`src/rtl/misc_v_pkg.sv`:
```
// Shared constants and types for the instruction-fetch / load-store memory arbiter.
package misc_v_pkg;

  localparam int unsigned DATA_W     = 16;
  localparam int unsigned ADDR_W     = 16;
  localparam int unsigned STARVE_MAX = 3;
  localparam int unsigned RD_LATENCY = 3;

  typedef enum logic {
    OwnerIf = 1'b0,
    OwnerLs = 1'b1
  } owner_e;

  // Counter width able to hold 0..max_val, never narrower than one bit.
  function automatic int unsigned cnt_width(input int unsigned max_val);
    return (max_val > 0) ? $clog2(max_val + 1) : 1;
  endfunction

endpackage

```
`src/rtl/mem_arbiter_if.sv`:
```
// Client ports (fetch, load/store) and single-port memory drive of the arbiter.
interface mem_arbiter_if #(
  parameter int unsigned DATA_W = misc_v_pkg::DATA_W,
  parameter int unsigned ADDR_W = misc_v_pkg::ADDR_W
);

  logic              if_req;
  logic [ADDR_W-1:0] if_addr;
  logic              if_gnt;
  logic              if_rvalid;
  logic [DATA_W-1:0] if_rdata;

  logic              ls_req;
  logic              ls_we;
  logic [ADDR_W-1:0] ls_addr;
  logic [DATA_W-1:0] ls_wdata;
  logic              ls_gnt;
  logic              ls_rvalid;
  logic [DATA_W-1:0] ls_rdata;

  logic [ADDR_W-1:0] mem_addr;
  logic [DATA_W-1:0] mem_data;
  logic              mem_w;
  logic              mem_r;
  logic [DATA_W-1:0] mem_q;

  modport slave (
    input  if_req, if_addr, ls_req, ls_we, ls_addr, ls_wdata, mem_q,
    output if_gnt, if_rvalid, if_rdata, ls_gnt, ls_rvalid, ls_rdata,
           mem_addr, mem_data, mem_w, mem_r
  );

  modport master (
    output if_req, if_addr, ls_req, ls_we, ls_addr, ls_wdata, mem_q,
    input  if_gnt, if_rvalid, if_rdata, ls_gnt, ls_rvalid, ls_rdata,
           mem_addr, mem_data, mem_w, mem_r
  );

endinterface

```
`src/rtl/mem_rd_pipe.sv`:
```
// Carries valid + owner tag of each granted read until memory data is ready to capture.
module mem_rd_pipe
  import misc_v_pkg::*;
(
  input  logic   clk_i,
  input  logic   rst_i,
  input  logic   rd_valid_i,
  input  owner_e owner_i,
  output logic   cap_if_o,
  output logic   cap_ls_o
);

  // Last stage lines up with mem_q; the capture register adds the final cycle.
  localparam int unsigned Stages = RD_LATENCY - 1;

  logic [Stages-1:0] valid_q, valid_d;
  logic [Stages-1:0] owner_q, owner_d;

  always_comb begin
    valid_d    = '0;
    owner_d    = '0;
    valid_d[0] = rd_valid_i;
    owner_d[0] = owner_i;
    for (int unsigned i = 1; i < Stages; i++) begin
      valid_d[i] = valid_q[i-1];
      owner_d[i] = owner_q[i-1];
    end
  end

  always_ff @(posedge clk_i) begin
    if (rst_i) begin
      valid_q <= '0;
      owner_q <= '0;
    end else begin
      valid_q <= valid_d;
      owner_q <= owner_d;
    end
  end

  assign cap_if_o = valid_q[Stages-1] && (owner_q[Stages-1] == OwnerIf);
  assign cap_ls_o = valid_q[Stages-1] && (owner_q[Stages-1] == OwnerLs);

endmodule

```
`src/rtl/mem_arbiter.sv`:
```
// Two-client single-port memory arbiter: load/store priority with bounded fetch starvation.
module mem_arbiter #(
  parameter int unsigned DATA_W     = misc_v_pkg::DATA_W,
  parameter int unsigned ADDR_W     = misc_v_pkg::ADDR_W,
  parameter int unsigned STARVE_MAX = misc_v_pkg::STARVE_MAX
) (
  input logic           clk,
  input logic           rst,
  mem_arbiter_if.slave  bus_io
);
  import misc_v_pkg::*;

  localparam int unsigned     CntW      = cnt_width(STARVE_MAX);
  localparam logic [CntW-1:0] StarveLim = CntW'(STARVE_MAX);

  logic              if_gnt, ls_gnt;
  logic [CntW-1:0]   starve_cnt_q, starve_cnt_d;
  logic [ADDR_W-1:0] mem_addr_q, mem_addr_d;
  logic [DATA_W-1:0] mem_data_q, mem_data_d;
  logic              mem_w_q, mem_w_d, mem_r_q, mem_r_d;
  logic              if_rvalid_q, ls_rvalid_q;
  logic [DATA_W-1:0] if_rdata_q, if_rdata_d, ls_rdata_q, ls_rdata_d;
  logic              cap_if, cap_ls;
  owner_e            rd_owner;

  always_comb begin
    if_gnt = 1'b0;
    ls_gnt = 1'b0;
    if (!rst) begin
      if (bus_io.if_req && bus_io.ls_req) begin
        if (starve_cnt_q == StarveLim) if_gnt = 1'b1;
        else                           ls_gnt = 1'b1;
      end else begin
        if_gnt = bus_io.if_req;
        ls_gnt = bus_io.ls_req;
      end
    end
  end

  // Fetch losing to load/store is the only way the count grows.
  always_comb begin
    starve_cnt_d = starve_cnt_q;
    if (!bus_io.if_req || if_gnt) begin
      starve_cnt_d = '0;
    end else if (ls_gnt && (starve_cnt_q != StarveLim)) begin
      starve_cnt_d = starve_cnt_q + CntW'(1);
    end
  end

  always_comb begin
    mem_addr_d = mem_addr_q;
    mem_data_d = mem_data_q;
    mem_w_d    = 1'b0;
    mem_r_d    = 1'b0;
    if (ls_gnt) begin
      mem_addr_d = bus_io.ls_addr;
      mem_data_d = bus_io.ls_we ? bus_io.ls_wdata : '0;
      mem_w_d    = bus_io.ls_we;
      mem_r_d    = !bus_io.ls_we;
    end else if (if_gnt) begin
      mem_addr_d = bus_io.if_addr;
      mem_data_d = '0;
      mem_r_d    = 1'b1;
    end
  end

  assign rd_owner = ls_gnt ? OwnerLs : OwnerIf;

  mem_rd_pipe u_rd_pipe (
    .clk_i      (clk),
    .rst_i      (rst),
    .rd_valid_i (mem_r_d),
    .owner_i    (rd_owner),
    .cap_if_o   (cap_if),
    .cap_ls_o   (cap_ls)
  );

  assign if_rdata_d = cap_if ? bus_io.mem_q : if_rdata_q;
  assign ls_rdata_d = cap_ls ? bus_io.mem_q : ls_rdata_q;

  always_ff @(posedge clk) begin
    if (rst) begin
      starve_cnt_q <= '0;
      mem_addr_q   <= '0;
      mem_data_q   <= '0;
      mem_w_q      <= 1'b0;
      mem_r_q      <= 1'b0;
      if_rvalid_q  <= 1'b0;
      ls_rvalid_q  <= 1'b0;
      if_rdata_q   <= '0;
      ls_rdata_q   <= '0;
    end else begin
      starve_cnt_q <= starve_cnt_d;
      mem_addr_q   <= mem_addr_d;
      mem_data_q   <= mem_data_d;
      mem_w_q      <= mem_w_d;
      mem_r_q      <= mem_r_d;
      if_rvalid_q  <= cap_if;
      ls_rvalid_q  <= cap_ls;
      if_rdata_q   <= if_rdata_d;
      ls_rdata_q   <= ls_rdata_d;
    end
  end

  assign bus_io.if_gnt    = if_gnt;
  assign bus_io.ls_gnt    = ls_gnt;
  assign bus_io.if_rvalid = if_rvalid_q;
  assign bus_io.ls_rvalid = ls_rvalid_q;
  assign bus_io.if_rdata  = if_rdata_q;
  assign bus_io.ls_rdata  = ls_rdata_q;
  assign bus_io.mem_addr  = mem_addr_q;
  assign bus_io.mem_data  = mem_data_q;
  assign bus_io.mem_w     = mem_w_q;
  assign bus_io.mem_r     = mem_r_q;

endmodule
```
`src/flat_wrapper.sv`:
```
// flat-port wrapper written by rule: the top's interface ports become plain ports
module mem_arbiter_flat import misc_v_pkg::*;
#(
  parameter int unsigned DATA_W     = misc_v_pkg::DATA_W,
  parameter int unsigned ADDR_W     = misc_v_pkg::ADDR_W,
  parameter int unsigned STARVE_MAX = misc_v_pkg::STARVE_MAX
)
  (clk, rst, bus_io_if_req, bus_io_if_addr, bus_io_ls_req, bus_io_ls_we, bus_io_ls_addr, bus_io_ls_wdata, bus_io_mem_q, bus_io_if_gnt, bus_io_if_rvalid, bus_io_if_rdata, bus_io_ls_gnt, bus_io_ls_rvalid, bus_io_ls_rdata, bus_io_mem_addr, bus_io_mem_data, bus_io_mem_w, bus_io_mem_r);
  mem_arbiter_if #(.DATA_W(DATA_W), .ADDR_W(ADDR_W)) bus_io_i ();
  input logic clk;
  input logic rst;
  input wire logic [$bits(bus_io_i.if_req)-1:0] bus_io_if_req;
  input wire logic [$bits(bus_io_i.if_addr)-1:0] bus_io_if_addr;
  input wire logic [$bits(bus_io_i.ls_req)-1:0] bus_io_ls_req;
  input wire logic [$bits(bus_io_i.ls_we)-1:0] bus_io_ls_we;
  input wire logic [$bits(bus_io_i.ls_addr)-1:0] bus_io_ls_addr;
  input wire logic [$bits(bus_io_i.ls_wdata)-1:0] bus_io_ls_wdata;
  input wire logic [$bits(bus_io_i.mem_q)-1:0] bus_io_mem_q;
  output wire logic [$bits(bus_io_i.if_gnt)-1:0] bus_io_if_gnt;
  output wire logic [$bits(bus_io_i.if_rvalid)-1:0] bus_io_if_rvalid;
  output wire logic [$bits(bus_io_i.if_rdata)-1:0] bus_io_if_rdata;
  output wire logic [$bits(bus_io_i.ls_gnt)-1:0] bus_io_ls_gnt;
  output wire logic [$bits(bus_io_i.ls_rvalid)-1:0] bus_io_ls_rvalid;
  output wire logic [$bits(bus_io_i.ls_rdata)-1:0] bus_io_ls_rdata;
  output wire logic [$bits(bus_io_i.mem_addr)-1:0] bus_io_mem_addr;
  output wire logic [$bits(bus_io_i.mem_data)-1:0] bus_io_mem_data;
  output wire logic [$bits(bus_io_i.mem_w)-1:0] bus_io_mem_w;
  output wire logic [$bits(bus_io_i.mem_r)-1:0] bus_io_mem_r;
  assign bus_io_i.if_req = bus_io_if_req;
  assign bus_io_i.if_addr = bus_io_if_addr;
  assign bus_io_i.ls_req = bus_io_ls_req;
  assign bus_io_i.ls_we = bus_io_ls_we;
  assign bus_io_i.ls_addr = bus_io_ls_addr;
  assign bus_io_i.ls_wdata = bus_io_ls_wdata;
  assign bus_io_i.mem_q = bus_io_mem_q;
  assign bus_io_if_gnt = bus_io_i.if_gnt;
  assign bus_io_if_rvalid = bus_io_i.if_rvalid;
  assign bus_io_if_rdata = bus_io_i.if_rdata;
  assign bus_io_ls_gnt = bus_io_i.ls_gnt;
  assign bus_io_ls_rvalid = bus_io_i.ls_rvalid;
  assign bus_io_ls_rdata = bus_io_i.ls_rdata;
  assign bus_io_mem_addr = bus_io_i.mem_addr;
  assign bus_io_mem_data = bus_io_i.mem_data;
  assign bus_io_mem_w = bus_io_i.mem_w;
  assign bus_io_mem_r = bus_io_i.mem_r;
  mem_arbiter #(.DATA_W(DATA_W), .ADDR_W(ADDR_W), .STARVE_MAX(STARVE_MAX)) u_core (.clk(clk), .rst(rst), .bus_io(bus_io_i));
endmodule
```
`config.mk`:
```
export PLATFORM = ihp-sg13g2
export DESIGN_NAME = mem_arbiter_flat
export DESIGN_NICKNAME = d
export VERILOG_FILES = /design/src/rtl/misc_v_pkg.sv /design/src/rtl/mem_arbiter_if.sv /design/src/rtl/mem_rd_pipe.sv /design/src/rtl/mem_arbiter.sv /design/src/flat_wrapper.sv
export SDC_FILE = /design/constraint.sdc
export NUM_CORES = 1
export LEC_CHECK = 0
export BUFFER_PORTS_ARGS = -buffer_cell sg13g2_buf_2
export CAP_MARGIN = 10
export CORE_UTILIZATION = 45
export CTS_BUF_LIST = sg13g2_buf_8
export DETAILED_ROUTE_END_ITERATION = 8
export HOLD_SLACK_MARGIN = 0.03
export PLACE_DENSITY = 0.81
export SLEW_MARGIN = 10
export SYNTH_ARGS = -nofsm -noshare
export SYNTH_HDL_FRONTEND = slang
export SYNTH_SLANG_ARGS = --single-unit
```
`constraint.sdc`:
```
create_clock -name clk -period 0.9 [get_ports clk]
set_input_delay 0.135 -clock clk [delete_from_list [all_inputs] [get_ports clk]]
set_output_delay 0.135 -clock clk [all_outputs]
set_load 0.005 [all_outputs]
```
`ihp-sg13g2_excerpts/config.mk`:
```
# Some lines of ihp-sg13g2/config.mk
# The design's config.mk overrides what is set with ?=.
export DONT_USE_CELLS += \
sg13g2_lgcp_1 \
sg13g2_sighold \
sg13g2_slgcp_1 \
sg13g2_dfrbp_2
export CORE_MARGIN ?= 17.5
export PLACE_DENSITY ?= 0.65
export MIN_ROUTING_LAYER    ?= Metal2
export MAX_ROUTING_LAYER    ?= Metal5
```
`ihp-sg13g2_excerpts/tech.lef`:
```
# Some lines of ihp-sg13g2/lef/sg13g2_tech.lef
LAYER Metal1
  TYPE ROUTING ;
  DIRECTION HORIZONTAL ;
  PITCH 0.42 ;
  WIDTH 0.16 ;
END Metal1
LAYER Metal2
  TYPE ROUTING ;
  DIRECTION VERTICAL ;
  PITCH 0.48 ;
  WIDTH 0.20 ;
END Metal2
LAYER Metal3
  TYPE ROUTING ;
  DIRECTION HORIZONTAL ;
  PITCH 0.42 ;
  WIDTH 0.20 ;
END Metal3
LAYER Metal4
  TYPE ROUTING ;
  DIRECTION VERTICAL ;
  PITCH 0.48 ;
  WIDTH 0.20 ;
END Metal4
LAYER Metal5
  TYPE ROUTING ;
  DIRECTION HORIZONTAL ;
  PITCH 0.42 ;
  WIDTH 0.20 ;
END Metal5
# Some lines of ihp-sg13g2/lef/sg13g2_stdcell.lef
SITE CoreSite
  CLASS CORE ;
  SIZE 0.48 BY 3.78 ;
END CoreSite
```
`ihp-sg13g2_excerpts/setRC.tcl`:
```
# Some lines of ihp-sg13g2/setRC.tcl
# kohm/um and pF/um, for estimates until the routed wires are extracted.
set_layer_rc -layer Metal2 -resistance 2.53519E-03 -capacitance 1.69121E-04
set_layer_rc -layer Metal3 -resistance 1.54329E-03 -capacitance 1.82832E-04
set_layer_rc -layer Metal4 -resistance 6.31424E-04 -capacitance 1.66454E-04
set_layer_rc -layer Metal5 -resistance 6.84051E-04 -capacitance 8.57431E-05
set_wire_rc -signal -resistance 2.07259E-03 -capacitance 1.73072E-04
set_wire_rc -clock -resistance 2.48603E-03 -capacitance 1.44812E-04
```
`ihp-sg13g2_excerpts/cells.lib`:
```
/* An excerpt, not the whole library; the values are those that the flow read. Cells: for some kinds
   of gate, the type with the most total area after synthesis (run 1). It also covers part of the
   worst setup path after synthesis (run 1). Some of that path's arcs have their delay table, in
   full. Other cells, attributes and tables are omitted. */
/* ihp-sg13g2/lib/sg13g2_stdcell_typ_1p20V_25C.lib */
library (sg13g2_stdcell_typ_1p20V_25C) {
  delay_model : table_lookup;
  capacitive_load_unit (1,pf);
  leakage_power_unit : "1pW";
  time_unit : "1ns";
  voltage_unit : "1V";
  input_threshold_pct_fall : 50;
  input_threshold_pct_rise : 50;
  nom_temperature : 25;
  nom_voltage : 1.2;
  output_threshold_pct_fall : 50;
  output_threshold_pct_rise : 50;
  slew_lower_threshold_pct_fall : 20;
  slew_lower_threshold_pct_rise : 20;
  slew_upper_threshold_pct_fall : 80;
  slew_upper_threshold_pct_rise : 80;
  operating_conditions (sg13g2_stdcell_typ_1p20V_25C) {
    process : 1;
    temperature : 25;
    voltage : 1.2;
  }
  lu_table_template (TIMING_DELAY_7x7ds1) {
    variable_1 : input_net_transition;
    variable_2 : total_output_net_capacitance;
  }
  cell (sg13g2_a21oi_1) {
    area : 9.072;
    cell_leakage_power : 114.477;
    pin (Y) {
      direction : "output";
      function : "!((A1*A2)+B1)";
    }
    pin (A1) {
      direction : "input";
      capacitance : 0.00301392;
      rise_capacitance : 0.00298592;
      fall_capacitance : 0.00304192;
    }
    pin (A2) {
      direction : "input";
      capacitance : 0.00304949;
      rise_capacitance : 0.00309582;
      fall_capacitance : 0.00300316;
    }
    pin (B1) {
      direction : "input";
      capacitance : 0.00287829;
      rise_capacitance : 0.0029488;
      fall_capacitance : 0.00280779;
    }
  }
  cell (sg13g2_buf_1) {
    area : 7.2576;
    pin (X) {
      direction : "output";
      function : "A";
      timing () {
        related_pin : "A";
        timing_sense : positive_unate;
        timing_type : combinational;
        cell_rise (TIMING_DELAY_7x7ds1) {
          index_1 ("0.0186, 0.0966, 0.174, 0.3294, 0.6408, 1.263, 2.5074");
          index_2 ("0.001, 0.0234, 0.039, 0.0648, 0.108, 0.18, 0.3");
          values ( \
            "0.0497009, 0.115315, 0.158891, 0.230819, 0.350969, 0.551218, 0.884669", \
            "0.0829743, 0.149228, 0.192875, 0.26469, 0.385024, 0.585176, 0.91895", \
            "0.103788, 0.170779, 0.214343, 0.286279, 0.406452, 0.606907, 0.940268", \
            "0.132908, 0.202704, 0.246186, 0.317797, 0.437829, 0.63809, 0.971759", \
            "0.172056, 0.249008, 0.292117, 0.363637, 0.483223, 0.683356, 1.01661", \
            "0.224761, 0.315172, 0.358203, 0.429152, 0.5489, 0.747993, 1.08054", \
            "0.295565, 0.406667, 0.45348, 0.525325, 0.64542, 0.845755, 1.1786" \
          );
        }
      }
    }
    pin (A) {
      direction : "input";
      capacitance : 0.00226339;
      rise_capacitance : 0.00229273;
      fall_capacitance : 0.00223405;
    }
  }
  cell (sg13g2_dfrbpq_1) {
    area : 48.9888;
    cell_leakage_power : 510.516;
    pin (Q) {
      direction : "output";
      function : "IQ";
    }
    pin (CLK) {
      direction : "input";
      capacitance : 0.00276968;
      rise_capacitance : 0.00296935;
      fall_capacitance : 0.00253673;
    }
    pin (D) {
      direction : "input";
      capacitance : 0.00141962;
      rise_capacitance : 0.00140953;
      fall_capacitance : 0.00142972;
    }
    pin (RESET_B) {
      direction : "input";
      capacitance : 0.00508666;
      rise_capacitance : 0.00509659;
      fall_capacitance : 0.00507838;
    }
    ff (IQ,IQN) {
      clear : "RESET_B'";
      clocked_on : "CLK";
      next_state : "D";
    }
  }
  cell (sg13g2_inv_1) {
    area : 5.4432;
    cell_leakage_power : 63.0032;
    pin (Y) {
      direction : "output";
      function : "!(A)";
    }
    pin (A) {
      direction : "input";
      capacitance : 0.00286745;
      rise_capacitance : 0.0029192;
      fall_capacitance : 0.00281571;
    }
  }
  cell (sg13g2_nand2_1) {
    area : 7.2576;
    cell_leakage_power : 81.2456;
    pin (Y) {
      direction : "output";
      function : "!(A*B)";
      timing () {
        related_pin : "B";
        timing_sense : negative_unate;
        timing_type : combinational;
        cell_fall (TIMING_DELAY_7x7ds1) {
          index_1 ("0.0186, 0.0966, 0.174, 0.3294, 0.6408, 1.263, 2.5074");
          index_2 ("0.001, 0.0234, 0.039, 0.0648, 0.108, 0.18, 0.3");
          values ( \
            "0.0350609, 0.128175, 0.191859, 0.297118, 0.473446, 0.766725, 1.25585", \
            "0.0596944, 0.16506, 0.229528, 0.335047, 0.5114, 0.805367, 1.2942", \
            "0.0739712, 0.196359, 0.264002, 0.370969, 0.547623, 0.84148, 1.33094", \
            "0.0923331, 0.247586, 0.323694, 0.43819, 0.618674, 0.913244, 1.40263", \
            "0.116725, 0.327295, 0.421046, 0.55329, 0.750662, 1.05624, 1.54838", \
            "0.151386, 0.445147, 0.56843, 0.735453, 0.970356, 1.31214, 1.83084", \
            "0.202186, 0.606791, 0.781096, 1.00635, 1.30755, 1.72415, 2.31785" \
          );
        }
      }
    }
    pin (A) {
      direction : "input";
      capacitance : 0.00288593;
      rise_capacitance : 0.00292764;
      fall_capacitance : 0.00284422;
    }
    pin (B) {
      direction : "input";
      capacitance : 0.00297812;
      rise_capacitance : 0.00309603;
      fall_capacitance : 0.0028602;
    }
  }
}
```
After elaboration in Yosys (flattened, before gate mapping)
Cells that the tools add are included.

Magnitude comparators: 0. Shifts and indexed selects: 0. Muxes and demuxes: 14. Bitwise operators: 2. Multipliers: 0. Div/mod/pow operators: 0. Eq/ne operators: 2. Add/sub/neg operators: 1. Reductions and logical operators: 10.

Operators with widths (count): 16-bit 2-to-1 mux (5); 1-bit 2-to-1 mux (9); 1-bit logical AND (4); 2-bit OR reduction (2); 2-bit by 1-bit adder with 2-bit output (second input constant) (1); 2-bit == test (second input constant) (1); 1-bit zero test (2); 2-bit != test (second input constant) (1); 1-bit NOT (2); 2-bit nonzero test (1); 1-bit logical OR (1).

Logic and storage cells: 40. Input port bits: 69. ROM bits: 0. Latch bits: 0. Bits in writable memories: 0. Memories: 0. Register bits after elaboration: 74. Output and inout bits: 70.

Logic depth before layout (Yosys ltp)
Gate-level depths: netlist (run 1).

Word-level depth: 6. Depth in mapped cells: 7. Gate-level depth less buffers: 5.

By module
Synthesis (run 1) repeated with hierarchy kept, for this count alone.

Cell total of the unflattened synthesis: 331. Area total of the unflattened synthesis: 5813.3 um^2.

By module, submodules not included: mem_arbiter (seq. area each 3429.2 um^2, cells each 320, instances 1, area each 5552.1 um^2); mem_rd_pipe (seq. area each 196.0 um^2, cells each 11, instances 1, area each 261.3 um^2).

Worst setup path after synthesis (run 1)
Ideal clock, no wire load.

Path type: register -> register. Start point: register u_core.starve_cnt_q[0]. End point: register u_core.mem_addr_q[10] (netlist: u_core.bus_io.mem_addr[10]). Stages on the path, launching flop included: 6. Arrival time: 0.737 ns. Period minus slack after synthesis: 0.876 ns. Data required time: 0.762 ns. Library setup time: 0.138 ns. Path buffers: 1. Path slack: 0.024 ns. Cells stage by stage: dfrbpq_1 > nand3_1 > nand2_2 > buf_1 > nand2_1 > a221oi_1.

Word-level cells in the longest chain between the ends: 5. Elaborated cells between the ends (all ways): 9. Classes of those cells: eq/ne (1); mux (7); reduce/logical (1).

RTL lines: from (decl) (line mem_arbiter.sv:17) `logic [CntW-1:0] starve_cnt_q, starve_cnt_d;`; from (signal assigned) (line mem_arbiter.sv:93) `starve_cnt_q <= starve_cnt_d;`; 2-bit == test * (line mem_arbiter.sv:31) `if (starve_cnt_q == StarveLim) if_gnt = 1'b1;`; 1-bit 2-to-1 mux (line mem_arbiter.sv:31); 1-bit 2-to-1 mux (line mem_arbiter.sv:30) `if (bus_io.if_req && bus_io.ls_req) begin`; 1-bit 2-to-1 mux (line mem_arbiter.sv:29) `if (!rst) begin`; 16-bit 2-to-1 mux or 2-bit nonzero test (tied branches); to (signal assigned) (line mem_arbiter.sv:94) `mem_addr_q <= mem_addr_d;`; to (decl) (line mem_arbiter.sv:18) `logic [ADDR_W-1:0] mem_addr_q, mem_addr_d;`.

Mark *: on every way between the ends. The rest lies on a longest branch, timed or not. A chain may end at the register's enable or synchronous reset.

Worst setup path after layout (run 1)
Start point: register u_core.starve_cnt_q[0]. End point: register u_core.mem_addr_q[6] (netlist: u_core.bus_io.mem_addr[6]).

The elaborated chain is that of the path after synthesis.

Use of the excerpt's cells after synthesis (run 1)
Cells by type: dfrbpq_1 (count 73, total area 3576.2 um^2); nand2_1 (count 99, total area 718.5 um^2); a21oi_1 (count 49, total area 444.5 um^2); inv_1 (count 35, total area 190.5 um^2); buf_1 (count 14, total area 101.6 um^2); other types (16) (count 59, total area 653.2 um^2); all cells (count 329, total area 5684.5 um^2).

Worst setup path after synthesis (run 1), arc by arc
Ideal clock, no wire load.

Path type: register -> register. Clock arrival at the launching flip-flop: 0.0000 ns.

Arc by arc: dfrbpq_1 (pins CLK -> Q, edge in and out rise -> rise, slew at the input 0.0000 ns, fanout 4, load 0.0143 pF, arc delay 0.1861 ns); nand3_1 (pins B -> Y, edge in and out rise -> fall, slew at the input 0.0683 ns, fanout 1, load 0.0055 pF, arc delay 0.0980 ns); nand2_2 (pins B -> Y, edge in and out fall -> rise, slew at the input 0.0753 ns, fanout 9, load 0.0354 pF, arc delay 0.1019 ns); buf_1 (pins A -> X, edge in and out rise -> rise, slew at the input 0.0917 ns, fanout 10, load 0.0308 pF, arc delay 0.1678 ns); nand2_1 (pins B -> Y, edge in and out rise -> fall, slew at the input 0.1337 ns, fanout 1, load 0.0029 pF, arc delay 0.0763 ns); a221oi_1 (pins B1 -> Y, edge in and out fall -> rise, slew at the input 0.0429 ns, fanout 1, load 0.0014 pF, arc delay 0.1074 ns).

Arrival time: 0.7375 ns. Data required time: 0.7618 ns. Path slack: 0.0243 ns.

==> results.sh, run 1 <==
export IMPL_outcome="complete, but fails checks"
export IMPL_violations="fanout limit"
export IMPL_detailedPlace_worstSlack_ps=-58.9
export IMPL_width_of_the_die_um=147
export IMPL_total_of_endpoints_with_negative_setup_slack_in_the_final_report=0
export IMPL_synth_cell_type_count=21
export IMPL_cts_sink_count=73
export IMPL_floorplan_die_height_um=147
export IMPL_grtUsageTotal_pct=8.31
export IMPL_timing_final_hold_violations=0
export IMPL_synth_seq_cells=73
export IMPL_starting_density_pct=46.4
export IMPL_tritoncts="done"
export IMPL_timing_critical_path_from_type="flip-flop"
export IMPL_via_count_of_the_first_global_routing_pass=3078
export IMPL_final_max_slew_viol_count=0
export IMPL_port_buffers=138
export IMPL_maximum_vdd_ir_drop_mv=12.6
export IMPL_worstSetupPathType="reg2reg"
export IMPL_cp_num_buf_inv=2
export IMPL_die_footprint_mm2=0.0217
export IMPL_postSynthCellCount=329
export IMPL_grt_setup_unrepaired="true"
export IMPL_finish_cell_count_without_fillers=600
export IMPL_worst_slew_pin_slew_ps=173
export IMPL_synth_seq_area_share_pct=62.9
export IMPL_syn2layout_area_growth_pct=47.8
export IMPL_fmax_mhz=1170
export IMPL_worstPathMaxFanout=7
export IMPL_fp_coreArea_mm2=0.0123
export IMPL_final_antenna_net_count=0
export IMPL_gr_total_overflow=0
export IMPL_antenna_violations_before_repair=0
export IMPL_clockBufferDepth=2
export IMPL_postCtsHoldBufs=0
export IMPL_drt_first_pass_iters=4
export IMPL_cp_top_family="simple AND/OR/NAND/NOR gates"
export IMPL_clkSlewWorstSetupHoldPaths_ps=30
export IMPL_drive_gt1_share_pct=32.5
export IMPL_post_drt_wl_per_cell_um=22.0
export IMPL_worst_endpoint_arrival_ps=940
export IMPL_critical_path_max_stage_delay_ps=190
export IMPL_drtIter0Drc=136
export IMPL_timing_critical_path_cells="nand3_1 > nand2_2 > buf_8 > buf_2 > nand2_1 > a221oi_1"
export IMPL_grt_start_max_net_pins=17
export IMPL_cts_root_buf="buf_8"
export IMPL_layout_cells_most_common="buf_2"
export IMPL_synth_top_area_share_pct=62.9
export IMPL_post_synth_instance_area_mm2=0.00568
export IMPL_power_total_uw=7370
export IMPL_vias=2927
export IMPL_number_of_drc_violations_after_detailed_routing=0
export IMPL_crit_path_end_kind="flip-flop"
export IMPL_cts_buffers_inserted=17
export IMPL_final_critical_path_setup_slack_ps=41.6
export IMPL_worst_clock_skew_ps=5.30
export IMPL_critical_path_slowest_cell="dfrbpq_2"
export IMPL_timing_max_slew_rel_slack_pct=93.1
export IMPL_place_detailed_hpwl_um=10900
export IMPL_boundaryPins=139
export IMPL_avgViaCountPerCell=4.88
export IMPL_post_synth_main_area_contributors="dfrbpq_1 63%, nand2_1 13%, a21oi_1 7.8%, a221oi_1 4.1%, inv_1 3.4%"
export IMPL_number_of_max_fanout_violations_in_the_final_report=1
export IMPL_floorplan_tapcells=0
export IMPL_period_share_pct=95.4
export IMPL_mostFrequentLayoutCells="149 x buf_2, 91 x nand2_1, 73 x tiehi"
export IMPL_cell_count_after_placement=571
export IMPL_syn_mean_instance_area_um2=17.3
export IMPL_required_ps=980
export IMPL_ys_warnings_count=1
export IMPL_gpl_congestion=0.534
export IMPL_holdWs_ps=82.7
export IMPL_grt_first_pass_wirelength_um=20200
export IMPL_drt_wl_total_um=13200
export IMPL_fin_crit_ps=858
export IMPL_nNetsFinal=664
export IMPL_synth_main_ff_cell="dfrbpq_1"
export IMPL_htree_levels=4
export IMPL_number_of_maximum_capacitance_violations=0
export IMPL_antennaDiodeCount=0
export IMPL_synth_top_area_cell="dfrbpq_1"
export IMPL_worst_skew_pair_latency_ps=220
export IMPL_power_density_mw_per_mm2=877
export IMPL_p_leak_uw=0.299
export IMPL_min_path_type="in2reg"
export IMPL_row_cnt=29
-- cell usage after synthesis (2+ instances only) --
cell	instances
a21oi_1	49
a221oi_1	16
buf_1	14
buf_2	4
dfrbpq_1	73
inv_1	35
nand2_1	99
nand2_2	2
nand2b_1	2
nor2_1	5
nor2b_1	4
o21ai_1	17
-- path summary, 6_finish.rpt --
check / startpoint / to / slack [ps] / cells after the start
max: u_core.starve_cnt_q[0] / u_core.bus_io.mem_addr[6] / 40 / 6
min: bus_io_ls_wdata[14] / u_core.bus_io.mem_data[14] / 80 / 3
max reg2reg: u_core.starve_cnt_q[0] / u_core.bus_io.mem_addr[6] / 40 / 6
min reg2reg: u_core.u_rd_pipe.owner_q[0] / u_core.u_rd_pipe.owner_q[1] / 260 / 1
-- logic make-up (layout without fill, tap and decap cells) --
group,after synthesis,in the layout,share of synthesized area [%]
buffers and inverters,56,255,6.64
xor gates and xnor gates,1,1,0.255
DFF,73,73,62.9
AOI/OAI and AO/OA,82,82,14.6
other,1,73,0.128
and+or+nand+nor,116,116,15.4
-- power breakdown --
group	total, uW	internal [uW]	switching [uW]
clock	2280	1400	880
combinational	528	266	261
sequential	4570	4530	38.3
total	7370	6190	1180
-- through the flow --
step                      area (um^2)  TNS, ps  util [%]
after detailed placement         7820     -823      63.8
after CTS                        8270        0      67.4
final                            8400        0      68.6
after global placement           7820    -69.6      63.8
after global routing             8400     -115      68.6
after floorplan                  6210        0         -
-- cell type report --
| class | count | area [um^2] |
|---|---|---|
| tie | 73 | 530 |
| sequential | 73 | 3580 |
| multi-input combinational | 199 | 1760 |
| timing repair buffer | 195 | 1890 |
| clock buffer | 17 | 401 |
| inverter | 36 | 201 |
| clock inverter | 7 | 38.1 |
| fill | 589 | 3860 |
-- registers in the layout (all words and copies together), names as in the netlist --
name,count
u_core.bus_io.if_rdata,16
u_core.bus_io.if_rvalid,1
u_core.bus_io.ls_rdata,16
u_core.bus_io.ls_rvalid,1
u_core.bus_io.mem_addr,16
u_core.bus_io.mem_data,16
u_core.bus_io.mem_w,1
u_core.starve_cnt_q,2
u_core.u_rd_pipe.owner_q,2
u_core.u_rd_pipe.valid_q,2
-- per-layer routing --
layer / vias up / wire length [um] / global-route usage, %
Metal3: 84 / 5230 / 12.3
Metal2: 1252 / 7550 / 22.1
Metal5: - / 0 / 0
Metal1: 1591 / - / -
Metal4: 0 / 409 / 0
-- worst min-delay path: cells and delay by family --
| kind | cells | cell delay (ps) |
|---|---|---|
| buffers and inverters | 2 | 90 |
| AO/OA/AOI/OAI | 1 | 50 |
-- repair_timing --
action	in CTS	in global routing
setup buffers	0	5
gates resized for setup	3	21
setup endpoints to repair	2	30
gates cloned	0	0
pin swaps	2	15
(Power assumes the default switching activity.)
==> run 2, diff against run 1 <==
Settings changed: CORE_ASPECT_RATIO from default to 0.5.
==> run 2 against run 1 <==
Net effect: the run ends with fanout limit, setup timing unresolved; global-route usage fell by 0.31 points; non-clock buffer count fell by 7; sequential share of layout area fell by 0.54 points; cell area rose by 1.3%; maximum frequency fell by 6.2%; die area rose by 2.2%; worst hold slack got worse by 14 ps; first-iteration DRC count fell by 23%; clock power barely moved; setup slack got worse by 56 ps; critical endpoint is now bus_io_ls_gnt; largest cell class unchanged.
==> results.sh, run 2 (synthesized netlist as in run 1, its figures left out) <==
export IMPL_cell_count_after_placement=565
export IMPL_drtIter0Drc=105
export IMPL_cts_sink_count=73
export IMPL_place_detailed_hpwl_um=10500
export IMPL_required_ps=760
export IMPL_htree_levels=4
export IMPL_boundaryPins=139
export IMPL_clockBufferDepth=2
export IMPL_timing_max_slew_rel_slack_pct=93.8
export IMPL_fin_crit_ps=915
export IMPL_outcome="complete, but fails checks"
export IMPL_drt_first_pass_iters=4
export IMPL_antenna_violations_before_repair=0
export IMPL_width_of_the_die_um=194
export IMPL_gr_total_overflow=0
export IMPL_clkSlewWorstSetupHoldPaths_ps=30
export IMPL_gpl_congestion=0.547
export IMPL_filler_cells_inserted=593
export IMPL_final_critical_path_setup_slack_ps=-14.7
export IMPL_pwr_share_clk_pct=30.5
export IMPL_power_combinational_fraction_pct=7.6
export IMPL_p_leak_uw=0.271
export IMPL_number_of_max_fanout_violations_in_the_final_report=1
export IMPL_finish_cell_count_without_fillers=593
export IMPL_cts_root_buf="buf_8"
export IMPL_drive_gt1_share_pct=35.6
export IMPL_holdWs_ps=68.4
export IMPL_maximum_vdd_ir_drop_mv=27.9
export IMPL_fmax_mhz=1090
export IMPL_grt_first_pass_wirelength_um=19800
export IMPL_highest_layer="Metal4"
export IMPL_antennaDiodeCount=0
export IMPL_fp_coreArea_mm2=0.0120
export IMPL_worst_slew_pin_slew_ps=155
export IMPL_worstSetupPathType="reg2out"
export IMPL_violations="fanout limit, setup timing"
export IMPL_floorplan_tapcells=0
export IMPL_cts_buffers_inserted=17
export IMPL_crit_path_end_kind="primary output"
export IMPL_drt_wl_total_um=12900
export IMPL_post_drt_wl_per_cell_um=21.7
export IMPL_power_frac_seq_pct=61.9
export IMPL_via_count_of_the_first_global_routing_pass=3018
export IMPL_worst_clock_skew_ps=4.08
export IMPL_grt_setup_unrepaired="true"
export IMPL_timing_final_hold_violations=0
export IMPL_number_of_maximum_capacitance_violations=0
export IMPL_min_path_type="in2reg"
export IMPL_hold_path_startpoint="rst"
export IMPL_p_int_uw=6220
export IMPL_number_of_drc_violations_after_detailed_routing=0
export IMPL_row_cnt=20
export IMPL_final_max_slew_viol_count=0
export IMPL_nNetsFinal=657
export IMPL_tritoncts="done"
export IMPL_port_buffers=138
export IMPL_syn2layout_area_growth_pct=49.8
export IMPL_grt_start_max_net_pins=17
export IMPL_starting_density_pct=47.5
export IMPL_timing_critical_path_from_type="flip-flop"
export IMPL_grtUsageTotal_pct=8.00
export IMPL_floorplan_die_height_um=114
export IMPL_vias=2839
export IMPL_layout_cells_most_common="buf_2"
export IMPL_die_footprint_mm2=0.0222
export IMPL_worst_endpoint_arrival_ps=780
export IMPL_mostFrequentLayoutCells="150 x buf_2, 95 x nand2_1, 73 x tiehi"
export IMPL_route_metal4_wl_um=159
export IMPL_power_density_mw_per_mm2=867
export IMPL_period_share_pct=102
export IMPL_netSwitchingPower_uw=1170
export IMPL_timing_rr_start="u_core.starve_cnt_q[0]"
export IMPL_detail_route_wirelength_metal2_um=8050
export IMPL_worstPathMaxFanout=3
export IMPL_switching_share_pct=15.8
export IMPL_total_of_endpoints_with_negative_setup_slack_in_the_final_report=1
export IMPL_setup_worst_path_start="u_core.starve_cnt_q[0]"
export IMPL_postCtsHoldBufs=0
export IMPL_metal3_length_um=4690
export IMPL_final_antenna_net_count=0
export IMPL_avgViaCountPerCell=4.79
export IMPL_worst_skew_pair_latency_ps=220
[run 2: changes by cell type in the layout (fill, tap and decap cells not counted), sizes merged]
cell  delta
buf      -7
[run 2: power by group through the flow]
| stage | Sequential (uW) | Combinational (uW) | Clock (uW) |
|---|---|---|---|
| floorplan | 4600 | 191 | 0 |
| global placement | 4600 | 484 | 0 |
| detailed placement | 4610 | 494 | 0 |
| CTS | 4570 | 507 | 2310 |
| global route | 4580 | 620 | 2440 |
| finish | 4570 | 560 | 2250 |
[run 2: critical path, cell delays in order (launching register included)]
cell	delay [ps]
dfrbpq_2	190
nand3_1	90
nand2_2	70
inv_4	50
buf_8	80
buf_8	70
[run 2: area by class of cell]
cell class                 count  area (um^2)  share of cell area, %
clock buffer                  17          401                   4.71
clock inverter                 7         38.1                  0.448
inverter                      36          201                   2.37
multi-input combinational    199         1810                   21.2
sequential                    73         3580                   42.1
tie                           73          530                   6.22
timing repair buffer         188         1950                   23.0
[run 2: through the flow]
stage / total power, uW / setup TNS [ps] / setup slack, ps / instance area, um^2 / utilization [%]
after floorplan: 4790 / 0 / 24.3 / 6210 / -
after global placement: 5090 / 0 / 10.9 / 7800 / 65.1
after detailed placement: 5100 / -169 / -29.5 / 7800 / 65.1
after CTS: 7390 / -75.3 / -19.1 / 8300 / 69.3
after global routing: 7630 / -661 / -64.7 / 8510 / 71.1
final: 7380 / -14.7 / -14.7 / 8510 / 71.1
[run 2: worst paths after layout]
| path | cells past startpoint | slack, ps | end |
|---|---|---|---|
| hold reg to reg | 1 | 260 | u_core.u_rd_pipe.owner_q[1] |
| hold / removal | 2 | 70 | u_core.bus_io.mem_addr[0] |
| setup reg to reg | 7 | 10 | u_core.bus_io.mem_data[11] |
| setup / recovery | 5 | -10 | bus_io_ls_gnt |
[run 2: metal layers]
metal	up-vias	global-route usage (%)
Metal2	1226	22.8
Metal4	0	0
Metal1	1583	-
Metal3	30	10.8
Metal5	-	0
[run 2: timing repair]
| action | 4_1_cts | 5_1_grt |
|---|---|---|
| resized for setup | 7 | 33 |
| setup buffers | 4 | 1 |
| pin swaps | 4 | 19 |
| endpoints found under the setup margin | 2 | 40 |
==> run 3, diff against run 2 <==
Settings changed: CORE_UTILIZATION 45 to 46, PLACE_DENSITY 0.81 to 0.82, SYNTH_HIERARCHICAL from default to 1.
==> run 3 against run 2 <==
Net effect: the flow still finishes with violations (fanout limit, setup timing); synthesized area increased by 2.3%; worst hold slack improved by 12 ps; sequential share of layout area increased by 0.52 points; utilization about the same; highest routed layer unchanged.
==> results.sh, run 3 <==
export IMPL_layout_cells_most_common="buf_2"
export IMPL_clockBufferDepth=2
export IMPL_detailedPlace_worstSlack_ps=-78.7
export IMPL_final_critical_path_setup_slack_ps=-12.9
export IMPL_post_synth_main_area_contributors="dfrbpq_1 62%, nand2_1 8.4%, a21oi_1 7.6%, nand2b_1 5.0%, a221oi_1 4.0%"
export IMPL_gpl_congestion=0.570
export IMPL_starting_density_pct=48.5
export IMPL_avgViaCountPerCell=4.70
export IMPL_grt_first_pass_wirelength_um=18800
export IMPL_reg2reg_setup_slack_ps=-10
export IMPL_hold_path_startpoint="bus_io_ls_wdata[15]"
export IMPL_post_synth_instance_area_mm2=0.00581
export IMPL_post_drt_wl_per_cell_um=21.3
export IMPL_floorplan_tapcells=0
export IMPL_drive_gt1_share_pct=31.4
export IMPL_netSwitchingPower_uw=1160
export IMPL_required_ps=980
export IMPL_p_int_uw=6250
export IMPL_worstPathMaxFanout=5
export IMPL_grtUsageTotal_pct=7.65
export IMPL_finish_cell_count_without_fillers=598
export IMPL_drt_first_pass_iters=4
export IMPL_drtIter0Drc=136
export IMPL_power_total_uw=7410
export IMPL_worst_endpoint_arrival_ps=990
export IMPL_port_buffers=138
export IMPL_final_antenna_net_count=0
export IMPL_number_of_drc_violations_after_detailed_routing=0
export IMPL_timing_reg2reg_worst_path_depth=7
export IMPL_period_share_pct=101
export IMPL_total_of_endpoints_with_negative_setup_slack_in_the_final_report=5
export IMPL_outcome="complete, but fails checks"
export IMPL_syn2layout_area_growth_pct=46.5
export IMPL_final_max_slew_viol_count=0
export IMPL_fp_coreArea_mm2=0.0120
export IMPL_regToRegEndpoint="u_core/bus_io.mem_addr[9]"
export IMPL_min_path_type="in2reg"
export IMPL_cell_count_after_placement=567
export IMPL_worst_skew_pair_latency_ps=220
export IMPL_boundaryPins=139
export IMPL_yosys_cell_count_top_type="dfrbpq_1"
export IMPL_power_combinational_fraction_pct=7.1
export IMPL_worst_slew_pin_slew_ps=216
export IMPL_min_delay_path_depth=3
export IMPL_grt_setup_unrepaired="true"
export IMPL_tritoncts="done"
export IMPL_ys_warnings_count=5
export IMPL_clkSlewWorstSetupHoldPaths_ps=30
export IMPL_power_frac_seq_pct=62.3
export IMPL_synth_cell_type_count=22
export IMPL_number_of_maximum_capacitance_violations=0
export IMPL_timing_max_slew_rel_slack_pct=91.4
export IMPL_antenna_violations_before_repair=0
export IMPL_htree_levels=4
export IMPL_filler_cells_inserted=572
export IMPL_pwr_share_clk_pct=30.6
export IMPL_via_count_of_the_first_global_routing_pass=2875
export IMPL_power_density_mw_per_mm2=870
export IMPL_cts_root_buf="buf_8"
export IMPL_row_cnt=20
export IMPL_postSynthCellCount=331
export IMPL_synth_main_ff_cell="dfrbpq_1"
export IMPL_timing_rr_start="u_core/starve_cnt_q[1]"
export IMPL_cts_sink_count=74
export IMPL_postCtsHoldBufs=0
export IMPL_synth_top_area_cell="dfrbpq_1"
export IMPL_nNetsFinal=663
export IMPL_width_of_the_die_um=194
export IMPL_number_of_max_fanout_violations_in_the_final_report=1
export IMPL_p_leak_uw=0.273
export IMPL_fmax_mhz=1100
export IMPL_synth_seq_area_share_pct=62.4
export IMPL_worst_clock_skew_ps=3.01
export IMPL_mostFrequentLayoutCells="145 x buf_2, 74 x dfrbpq_1, 74 x tiehi"
export IMPL_syn_mean_instance_area_um2=17.6
export IMPL_floorplan_die_height_um=114
export IMPL_crit_path_end_kind="flip-flop"
export IMPL_maximum_vdd_ir_drop_mv=20.9
export IMPL_die_footprint_mm2=0.0222
export IMPL_grt_start_max_net_pins=17
export IMPL_drt_wl_total_um=12800
export IMPL_fin_crit_ps=913
export IMPL_violations="fanout limit, setup timing"
export IMPL_place_detailed_hpwl_um=10200
export IMPL_timing_hold_worst_endpoint="u_core/bus_io.mem_data[15]"
export IMPL_cts_buffers_inserted=17
export IMPL_synth_top_area_share_pct=62.4
export IMPL_synth_seq_cells=74
export IMPL_vias=2812
export IMPL_antennaDiodeCount=0
export IMPL_switching_share_pct=15.6
export IMPL_timing_final_hold_violations=0
export IMPL_post_synth_most_frequent_cells="74 x dfrbpq_1, 67 x nand2_1, 49 x a21oi_1, 34 x inv_1, 32 x nand2b_1"
export IMPL_gr_total_overflow=0
export IMPL_worstSetupPathType="reg2reg"
export IMPL_timing_critical_path_from_type="flip-flop"
[run 3: repair_timing]
| item | in CTS | in global routing |
|---|---|---|
| pin swaps | 3 | 13 |
| setup buffers | 3 | 5 |
| setup endpoints to repair | 3 | 41 |
| gates resized for setup | 3 | 13 |
| hold endpoints to repair | 0 | 0 |
[run 3: worst max-delay path by stage]
stage / start / to / slack (ps) / depth (start not counted)
after detailed placement: bus_io_if_req / u_core/bus_io.mem_addr[13] / -80 / 6
after CTS: u_core/starve_cnt_q[1] / bus_io_ls_gnt / -4 / 5
after floorplan: u_core/starve_cnt_q[0] / u_core/bus_io.mem_addr[10] / 30 / 5
final: u_core/starve_cnt_q[1] / u_core/bus_io.mem_addr[9] / -10 / 7
after global placement: bus_io_if_req / u_core/bus_io.mem_addr[15] / -40 / 6
after global routing: u_core/starve_cnt_q[1] / bus_io_ls_gnt / -80 / 5
[run 3: cells by family (layout without fill, tap and decap cells)]
kind of cell	count (synthesis)	count (layout)	synth area share, %
compound gates	82	82	14.3
buf+inv	55	250	6.46
other cells	2	74	0.250
flops	74	74	62.4
xor+xnor	1	1	0.250
simple gates	117	117	16.4
[run 3: layout make-up]
type | count | area [um^2] | area share [%]
multi-input combinational | 200 | 1820 | 21.4
timing repair buffer | 192 | 1910 | 22.4
clock inverter | 6 | 32.7 | 0.384
tie | 74 | 537 | 6.31
sequential | 74 | 3630 | 42.6
clock buffer | 17 | 401 | 4.71
inverter | 35 | 196 | 2.30
[run 3: per-layer routing]
layer,global-route usage (%),routed length [um]
Metal2,19.7,7300
Metal3,11.9,5320
Metal4,0.0628,134
Metal5,0,0
[run 3: critical path, cell delays in order, from the launching register on]
cell and delay [ps]:
dfrbpq_1 180, nand3_1 50, nand2_2 100, inv_4 50, buf_8 80, buf_1 100
a21oi_1 80, a221oi_1 140
[run 3: metrics by stage]
| step | util [%] | TNS (ps) | area [um^2] | hold WS [ps] |
|---|---|---|---|---|
| detailed placement | 66.1 | -585 | 7920 | 249 |
| CTS | 70.1 | -3.69 | 8400 | 63.5 |
| global placement | 66.1 | -232 | 7920 | 249 |
| finish | 71.1 | -47.7 | 8510 | 80.4 |
| floorplan | - | 0 | 6340 | 188 |
| global route | 71.1 | -1430 | 8510 | 62.2 |
[run 3: power by group through the flow]
stage          Clock, uW  Combinational (uW)  Sequential [uW]
2_1_floorplan          0                 196             4660
3_3_place_gp           0                 478             4650
3_5_place_dp           0                 489             4660
4_1_cts             2320                 499             4620
5_1_grt             2460                 577             4620
6_report            2270                 525             4620
